$ cat src/rtl/expect_table.sv
// Expected-word register file: synchronous write port, asynchronous read port.
// Contents are deliberately not reset so a table survives a checker reset.
module expect_table #(
    parameter int W  = 12,
    parameter int N  = 16,
    parameter int IW = $clog2(N)
) (
    input  logic          clock,
    input  logic          we,
    input  logic [IW-1:0] waddr,
    input  logic [W-1:0]  wdata,
    input  logic [IW-1:0] raddr,
    output logic [W-1:0]  rdata
);

    logic [W-1:0] mem [N];

    always_ff @(posedge clock) begin
        if (we) begin
            mem[waddr] <= wdata;
        end
    end

    assign rdata = mem[raddr];

endmodule

$ cat config.mk
export PLATFORM = asap7
export DESIGN_NAME = expect_table
export DESIGN_NICKNAME = d
export VERILOG_FILES = /design/src/rtl/expect_table.sv
export SDC_FILE = /design/constraint.sdc
export NUM_CORES = 1
export LEC_CHECK = 0
export ABC_AREA = 1
export BUFFER_PORTS_ARGS = -buffer_cell BUFx2_ASAP7_75t_R
export CORE_MARGIN = 1
export CORE_UTILIZATION = 55
export CORNER = TC
export DETAILED_ROUTE_END_ITERATION = 6
export PLACE_DENSITY = 0.74
export SLEW_MARGIN = 20
export SYNTH_ARGS = -nofsm -noshare
export SYNTH_HDL_FRONTEND = slang
export SYNTH_SLANG_ARGS = --single-unit
$ cat constraint.sdc
# times in ps, capacitances in fF
create_clock -name clock -period 346 [get_ports clock]
set_input_delay 34.6 -clock clock [delete_from_list [all_inputs] [get_ports clock]]
set_output_delay 34.6 -clock clock [all_outputs]
set_load 1 [all_outputs]
## After elaboration in Yosys (flattened, before gate mapping)

Memories as Yosys holds them, arrays and structs flattened.
Index checks and enable logic that the tools add are counted.

- Memories: 1
- Input bits: 22
- Word-level logic and storage cells: 3
- Bits in writable memories: 192
- Register bits after elaboration: 0

Memories:

| name | words | bits a word | read ports | clocked after memory_dff | wr ports | RTL line | text |
|---|---|---|---|---|---|---|---|
| mem | 16 | 12 | 1 | 0 | 1 | 16 | `logic [W-1:0] mem [N];` |

- Multiplexer cells: 2

Operators by type and width:

| cell | count |
|---|---|
| two-way mux 1 bit | 2 |

## Depth between registers and ports, before layout

Gate-level depths: netlist of run 1.

- Word-level depth: 2
- Depth in mapped cells: 8
- Mapped depth without buffers: 6

## Worst setup path after synthesis of run 1

OpenSTA, ideal clock, no wires.

- Kind: input-to-output
- From: input port raddr[2]
- To: output port rdata[7]
- Arrival time: 169.2 ps
- Path buffers: 2
- Data required time: 311.4 ps
- Slack: 142.2 ps
- Cell stages on the path: 7
- Cells stage by stage: BUFx3 > INVx2 > BUFx4f > AOI21x1 > AOI21x1 > NAND2x1 > NAND2x2

- Word-level cells in the longest chain between the ends: 1

RTL lines:

| element | RTL line | text |
|---|---|---|
| from (decl) | 12 | `input logic [IW-1:0] raddr,` |
| memory (16 x 12 bit) | -- |  |
| to (decl) | 13 | `output logic [W-1:0] rdata` |

Every way passes these cells.

## Worst setup path in the final report of run 1

- From: memory mem[0][7]
- To: output port rdata[7]

- Word-level cells in the longest chain between the ends: 1

RTL lines:

| element | RTL line |
|---|---|
| from (decl) | 16 |
| memory (16 x 12 bit) | -- |

Every way passes these cells.

==> metrics.yaml, run 1 <==
r2r_end: "mem[0][7]$_DFFE_PP_"
fin_setup_tns_ps: 0
overflow: 0
largest_reg_flops: 192
worst_slew_pin_slew_ps: 184
path_delay_family: "flip-flops"
worstSetupEndpointType: "output pin"
async_flop_share: 0
synth.net_count: 1068
path_buf_inv: 1
outcome: "complete, no violations"
synth_commonest_cells: "266 x NAND2x1, 192 x DFFHQNx1, 177 x OA21x2, 135 x AOI21x1, 48 x OAI21x1"
cellLeakagePower_uw: 0.118
synth-seq-cells: 192
core_area_sq_um: 249
cp_slowest_cell: "DFFHQNx1"
hold_violations: 0
synth_fa_ha_area_frac: 0
firstDrtPassIters: 3
drive_above_1_share: 0.305
grt_max_degree: 88
critPathMaxFanout: 2
die_area_sq_um: 323
synthFlopType: "DFFHQNx1"
totalWireLength_mm: 2.66
yosysSeqAreaShare: 0.399
reg2reg_from: "mem[0][7]$_DFFE_PP_"
cp-start-kind: "register"
holdCritStartpoint: "wdata[1]"
powerDensity_nw_per_um2: 13800
cp_common_cell: "AOI21x1"
ys_types: 23
slowest_delay_ps: 62
reg_top3: "mem x192"
synth_top_area_frac: 0.399
clock_skew_ps: 0
nFillCells: 1348
yosysWarnings: 1
io_pins: 34
first_global_vias: 8036
grt_pass1_wl_mm: 4.17
clk_pin_slew_ps: 18
yosys.area.top_type: "DFFHQNx1"
holdWs_ps: 12.4
cts_tree: "done"
netSwitchingPower_uw: 558
synth_compound_area_frac: 0.303
gp_congestion: 0.533
maxSlewViolCount: 0
initial_core_util: 0.563
fmax_mhz: 3420
relSlewSlack: 0.426
regArea_sq_um: 56.0
vias: 8817
root_buffer: "BUFx4"
rows: 58
p_comb_frac: 0.224
multi_input_area_sq_um: 74.3
min_path_cells: 3
viasPerCell: 7.50
worstPathArrival_ps: 258
dp_hpwl_mm: 1.58
detail_route.wl_per_cell_microns: 2.26
rsz0062_at_grt: "no"
p_sw_frac: 0.276
synth_comb_area_leader: "compound AO/OA/AOI/OAI gates"
finalNetCount: 1069
crit_type: "reg -> out"
ff2ff_path_depth: 2
h-tree-depth: 4
regMostFlops: "mem"
rrSetupSlack_ps: 230
synth_area_per_cell_sq_um: 0.134
cts-buffers-inserted: 17
track_usage: 0.102
fin_crit_sh: 0.845
max_cap_viol_count: 0
clk_path_buf_depth: 2
synth_cells: 1046
worstPathCellList: "AOI21x1, AOI21x1, OAI21x1, NAND2x1, NAND2x2, BUFx2"
netlist_area_sq_um: 140
min_to: "mem[9][1]$_DFFE_PP_"
synth.most_common_cell: "NAND2x1"
drc: 0
synth_xor_area_frac: 0
synthSimpleGateAreaFrac: 0.226
startpoint: "mem[0][7]$_DFFE_PP_"
cts.sinks: 192
fin_crit_ps: 292
die_w_microns: 18.0
port_buffers: 33
critical_path_required_ps: 311
seqPwrFrac: 0.491
syn2layout_area_growth_pct: 4.55
setup_viol: 0
drt_iter0_markers: 100
antennaDiodeCount: 0
hold_path_class: "in -> reg"
ir_drop_v: 0.00532
ant_nets: 0
clkLatencyLatePin_ps: 86
clkPwrFrac: 0.286
yosys-top-cells-area: "DFFHQNx1 40%, NAND2x1 17%, OA21x2 13%"
die_h_microns: 18.0
p_int_uw: 1470
## power by group through the flow
stage                     Combinational [uW]  Clock [uW]  Sequential (uW)
final                                    453         579              993
after global routing                     476         601             1000
after CTS                                453         581              995
after detailed placement                 449           0             1020
after global placement                   445           0             1020
after floorplan                          415           0             1010
## metal layers
| layer | track usage | wire (microns) | up-vias |
|---|---|---|---|
| M7 | 0 | 0 | - |
| M6 | 0 | 0 | 0 |
| M5 | 0.0181 | 32 | 0 |
| M4 | 0.0208 | 194 | 29 |
| M3 | 0.198 | 1260 | 361 |
| M2 | 0.263 | 1170 | 4977 |
| M1 | - | - | 3450 |
## cells by family after synthesis
kind of cell           after synthesis
buffers and inverters              110
and+or+nand+nor                    348
DFF                                192
AOI/OAI and AO/OA                  396
## cells in the final DEF (no fill, tap or decap)
cell type     synthesis  layout
INVx2                 3       4
INVx3                 1       5
AO21x1               36      36
AOI21x1             135     135
AND3x4                2       2
AND2x2               21      21
BUFx3                29      17
BUFx10                0      22
INVx4                 1       1
BUFx4f                4       2
NAND2x1             266     266
BUFx24                0       2
NAND2x2              14      14
NOR2x2                2       2
OAI21x1              48      48
BUFx4                 1       1
AND2x4                2       2
AND3x1               11      11
BUFx2                32      43
CKINVDCx5p33          0       1
INVx6                 0       2
OA21x2              177     177
NOR2x1               30      30
DFFHQNx1            192     192
INVx1                20      19
BUFx6f               13       5
## worst min-delay path, cell delays in order
cell and delay (ps):
BUFx2 15, BUFx2 33, OA21x2 30
## timing repair
| action | 4_1_cts | 5_1_grt |
|---|---|---|
| resized for setup | 0 | 0 |
| endpoints found under the hold margin | 150 | 11 |
| hold buffers | 11 | 1 |
| setup buffers | 0 | 0 |
## worst max-delay path by stage
stage | to | slack [ps] | cells past startpoint
final | rdata[7] | 54 | 6
after global routing | rdata[7] | 37 | 6
after CTS | rdata[7] | 50 | 6
after detailed placement | rdata[7] | 62 | 9
after global placement | rdata[8] | 65 | 9
after floorplan | rdata[7] | 142 | 7
## layout make-up
cell class	count	area share
clock buffers	25	0.0361
multi-input cells	744	0.506
flip-flops and latches	192	0.381
well taps	116	0.0230
clock inverters	7	0.00576
repair buffers	67	0.0392
inverters	25	0.00834
## metrics by stage
stage	total power, uW	area [sq um]	setup slack, ps	cells	util
final	2020	147	53.7	1176	0.588
after global placement	1460	140	65.4	1132	0.560
after detailed placement	1460	140	62.3	1132	0.560
after CTS	2030	147	50.3	1175	0.588
after global routing	2080	147	37.4	1176	0.588
after floorplan	1420	140	142	1046	-
No activity file was read; power rests on OpenSTA's default activity.
==> run 2, diff against run 1 <==
- PLACE_DENSITY: 0.74 -> 0.77
- clock period: 346 -> 240 ps (I/O delays scaled with it)
==> metrics.yaml, run 2 (synthesized netlist as in run 1, its figures left out) <==
outcome: "finished, violations left"
violations: "setup timing"
clk_pin_slew_ps: 19
die_h_microns: 18.0
gp_congestion: 0.563
reg2reg_from: "mem[7][0]$_DFFE_PP_"
worstSetupEndpointType: "output pin"
clkPwrFrac: 0.259
worst_slew_pin_slew_ps: 132
cp_slowest_cell: "DFFHQNx1"
r2r_end: "mem[7][0]$_DFFE_PP_"
syn2layout_area_growth_pct: 12.9
overflow: 0
reg_top3: "mem x192"
first_global_vias: 8766
track_usage: 0.110
io_pins: 34
fin_crit_ps: 274
min_path_cells: 3
detail_route.wl_per_cell_microns: 2.21
antennaDiodeCount: 0
hold_path_class: "in -> reg"
worstPathArrival_ps: 250
wl_m3_mm: 1.44
cts.sinks: 192
crit_type: "reg -> out"
final_cells: 1293
critPathMaxFanout: 2
clock_skew_ps: 0
fmax_mhz: 3650
ant_nets: 0
viasPerCell: 7.35
drc: 0
fin_ws_ps: -34.2
rsz0062_at_grt: "yes"
die_area_sq_um: 323
finalNetCount: 1186
stdcell_area_sq_um: 158
totalWireLength_mm: 2.86
relSlewSlack: 0.589
port_buffers: 33
cellLeakagePower_uw: 0.137
p_int_uw: 2180
p_sw_frac: 0.280
place_area_sq_um: 144
maxSlewViolCount: 0
netSwitchingPower_uw: 848
path_buf_inv: 1
clkLatencyLatePin_ps: 86
cts_tree: "done"
p_comb_frac: 0.271
grt_max_degree: 36
vias: 9505
rows: 58
final_common_cell: "NAND2x1"
worstPathCellList: "AOI21x1, OAI21x1, AOI21x1, NAND2x1, NAND2x2, BUFx3"
hold_violations: 0
grt_pass1_wl_mm: 4.53
cp.depth: 6
drt-m2-wl_mm: 1.15
h-tree-depth: 4
die_w_microns: 18.0
initial_core_util: 0.563
core_area_sq_um: 249
slowest_delay_ps: 60
path_delay_family: "flip-flops"
rrSetupSlack_ps: 98
largest_reg_flops: 192
setup_viol: 12
clk_path_buf_depth: 2
max_cap_viol_count: 0
drt_iter0_markers: 189
drive_above_1_share: 0.374
wl_m4_microns: 253
powerDensity_nw_per_um2: 19100
top_layer_used: "M5"
critical_path_required_ps: 216
root_buffer: "BUFx4"
ff2ff_path_depth: 4
cp_common_cell: "AOI21x1"
fin_setup_tns_ps: -320
cp-start-kind: "register"
seqPwrFrac: 0.470
holdCritStartpoint: "wdata[1]"
ir_drop_v: 0.00769
fin_crit_sh: 1.14
dp_cells: 1159
cts-buffers-inserted: 17
firstDrtPassIters: 3
regMostFlops: "mem"
final_cell_mix: "266 x NAND2x1, 192 x DFFHQNx1, 177 x OA21x2, 135 x AOI21x1, 118 x BUFx3"
min_to: "mem[0][1]$_DFFE_PP_"
dp_hpwl_mm: 1.83
detailedPlace.worstSlack_ps: 13.5
==> run 2: cell types whose count changed in the layout (fill, tap and decap cells not counted), moves of 2 or more <==
cell,before,now
BUFx3,17,118
BUFx10,22,24
INVx5,0,2
BUFx2,43,34
BUFx6f,5,29
==> run 2: timing repair <==
action,CTS,global route
resized for setup,12,0
hold buffers,12,1
setup endpoints to repair,12,12
setup buffers,75,14
endpoints found under the hold margin,181,3
pin swaps,72,22
==> run 2: stage by stage <==
stage,hold WS [ps],power [uW],utilization
4_1_cts,0.457,3000,0.630
3_5_place_dp,64.8,2130,0.577
2_1_floorplan,34.8,2050,-
6_report,2.02,3020,0.635
5_1_grt,0.161,3100,0.635
3_3_place_gp,64.9,2120,0.577
==> run 2: worst max path at each step <==
stage / startpoint / endpoint / slack [ps]
floorplan: raddr[2] / rdata[7] / 57
global placement: raddr[0] / rdata[6] / 13
detailed placement: raddr[0] / rdata[6] / 14
CTS: mem[4][7]$_DFFE_PP_ / rdata[7] / -37
global route: mem[4][7]$_DFFE_PP_ / rdata[7] / -45
finish: mem[15][7]$_DFFE_PP_ / rdata[7] / -34
==> run 2: tightest hold or removal path, cell delays in order <==
cell,delay [ps]
BUFx2,15
BUFx2,34
OA21x2,30
==> run 2: power groups by stage <==
stage	registers, uW	logic, uW	clock network [uW]
finish	1420	819	784
global route	1430	857	810
CTS	1420	795	788
detailed placement	1470	660	0
global placement	1470	651	0
floorplan	1450	599	0
==> run 2: routing by layer <==
layer  global-route usage  vias up
M6                      0        0
M2                  0.272     5334
M5                 0.0135        0
M3                  0.228      460
M4                 0.0192       27
M7                      0        -
M1                      -     3684
==> run 2: area by class of cell <==
type                    count  area, sq um
fillers                  1243         91.0
flip-flops and latches    192         56.0
well taps                 116         3.38
clock buffers              24         4.68
inverters                  25         1.22
multi-input cells         744         74.3
repair buffers            184         17.9
clock inverters             8        0.977
==> run 3, diff against run 2 <==
- CORE_UTILIZATION: 55 -> 50
- GPL_TIMING_DRIVEN: unset -> 0
- PLACE_DENSITY: 0.77 -> 0.71
==> metrics.yaml, run 3 (synthesized netlist as in run 1, its figures left out) <==
io_pins: 34
relSlewSlack: 0.743
cts.sinks: 192
cp-start-kind: "register"
gp_congestion: 0.609
overflow: 0
holdWs_ps: 3.14
setup_viol: 12
fmax_mhz: 3610
fin_crit_sh: 1.15
cellLeakagePower_uw: 0.136
hold_path_class: "in -> reg"
final_cells: 1313
track_usage: 0.122
cp_slowest_cell: "DFFHQNx1"
worstPathArrival_ps: 253
rows: 61
cts_tree: "done"
powerDensity_nw_per_um2: 18900
fin_crit_ps: 277
drc: 0
rrSetupSlack_ps: 109
grt_max_degree: 18
h-tree-depth: 4
hold_violations: 0
holdCritStartpoint: "wdata[4]"
final_cell_mix: "266 x NAND2x1, 192 x DFFHQNx1, 177 x OA21x2, 135 x AOI21x1, 94 x BUFx3"
startpoint: "mem[1][2]$_DFFE_PP_"
die_area_sq_um: 352
outcome: "finished, violations left"
regMostFlops: "mem"
core_area_sq_um: 275
crit_type: "reg -> out"
clock_skew_ps: 0
r2r_end: "mem[4][5]$_DFFE_PP_"
max_cap_viol_count: 0
vias: 9909
ant_nets: 0
port_buffers: 30
path_delay_family: "flip-flops"
cp_common_cell: "NAND2x1"
worstPathCellList: "NAND2x1, AOI21x1, AOI21x1, NAND2x1, NAND2x1, BUFx3"
worst_slew_pin_slew_ps: 82.2
detail_route.wl_per_cell_microns: 2.67
critPathMaxFanout: 2
totalWireLength_mm: 3.50
syn2layout_area_growth_pct: 13.7
rsz0062_at_grt: "yes"
final_common_cell: "NAND2x1"
fin_util: 0.581
slowest_delay_ps: 57
clk_path_buf_depth: 2
clkLatencyLatePin_ps: 86
dp_hpwl_mm: 2.41
min_path_cells: 5
path_buf_inv: 1
initial_core_util: 0.511
firstDrtPassIters: 4
clk_pin_slew_ps: 19
min_to: "mem[13][4]$_DFFE_PP_"
nFillCells: 1458
cts-buffers-inserted: 17
worstSetupEndpointType: "output pin"
antennaDiodeCount: 0
largest_reg_flops: 192
first_global_vias: 8466
reg_top3: "mem x192"
root_buffer: "BUFx4"
die_w_microns: 18.8
drt_iter0_markers: 135
finalNetCount: 1201
grt_pass1_wl_mm: 5.08
violations: "setup timing"
critical_path_required_ps: 216
reg2reg_from: "mem[4][5]$_DFFE_PP_"
viasPerCell: 7.55
fin_ws_ps: -36.7
die_h_microns: 18.8
maxSlewViolCount: 0
ff2ff_path_depth: 3
ir_drop_v: 0.00954
dp_cells: 1198
drive_above_1_share: 0.380
==> run 3: changes by cell type in the layout (fill, tap and decap cells not counted) <==
cell / delta
INVx1: +1
BUFx4f: +5
BUFx4: +1
BUFx2: +47
BUFx24: +1
CKINVDCx6p67: +3
BUFx6f: -16
BUFx10: -8
INVx2: -1
BUFx12f: +6
INVx6: -1
BUFx3: -24
==> run 3: routing by layer <==
| metal | vias to the layer above | track usage | routed length (microns) | part of all wire |
|---|---|---|---|---|
| M6 | 0 | 0 | 0 | 0 |
| M1 | 3713 | - | - | - |
| M2 | 5594 | 0.314 | 1440 | 0.41 |
| M3 | 550 | 0.237 | 1660 | 0.47 |
| M7 | - | 0 | 0 | 0 |
| M4 | 50 | 0.0279 | 368 | 0.11 |
| M5 | 2 | 0.0186 | 39 | 0.011 |
==> run 3: timing repair <==
action / in CTS / in global routing
endpoints found under the hold margin: 72 / 2
hold buffers: 30 / 1
endpoints found under the setup margin: 12 / 12
pin swaps: 55 / 19
gates resized for setup: 12 / 0
setup buffers: 42 / 11
==> run 3: layout make-up <==
cell class	count	area [sq um]	area share
multi-input cells	744	74.3	0.465
clock buffers	21	4.48	0.0280
plain buffers	85	8.91	0.0558
well taps	122	3.56	0.0223
repair buffers	114	9.26	0.0580
flip-flops and latches	192	56.0	0.351
clock inverters	10	1.91	0.0120
inverters	25	1.21	0.00758
==> run 3: stage by stage <==
step	TNS [ps]	area, sq um	total power, uW	worst slack [ps]
after CTS	-415	159	2990	-41.0
final	-398	160	3010	-36.7
after floorplan	0	140	2050	57.4
after global routing	-527	160	3080	-50.2
after global placement	-74.3	146	2140	-10.6
after detailed placement	-65.8	146	2140	-10.2
==> run 3: power breakdown <==
part           internal, uW  switching, uW
Clock                   417            386
Sequential             1270            150
Combinational           446            336
==> run 3: how the worst max path moves through the flow <==
stage               endpoint  slack, ps  depth (start not counted)
floorplan           rdata[7]         57                          7
global placement    rdata[4]        -11                          9
detailed placement  rdata[4]        -10                          9
CTS                 rdata[2]        -41                          6
global route        rdata[2]        -50                          6
finish              rdata[2]        -37                          6
==> run 3: worst register-to-register path, delay by kind of cell, from the launching register on <==
kind                   cells  stage delay, ps
buffers and inverters      1              26
and+or+nand+nor            1              11
AOI/OAI and AO/OA          1              23
DFF                        1              62
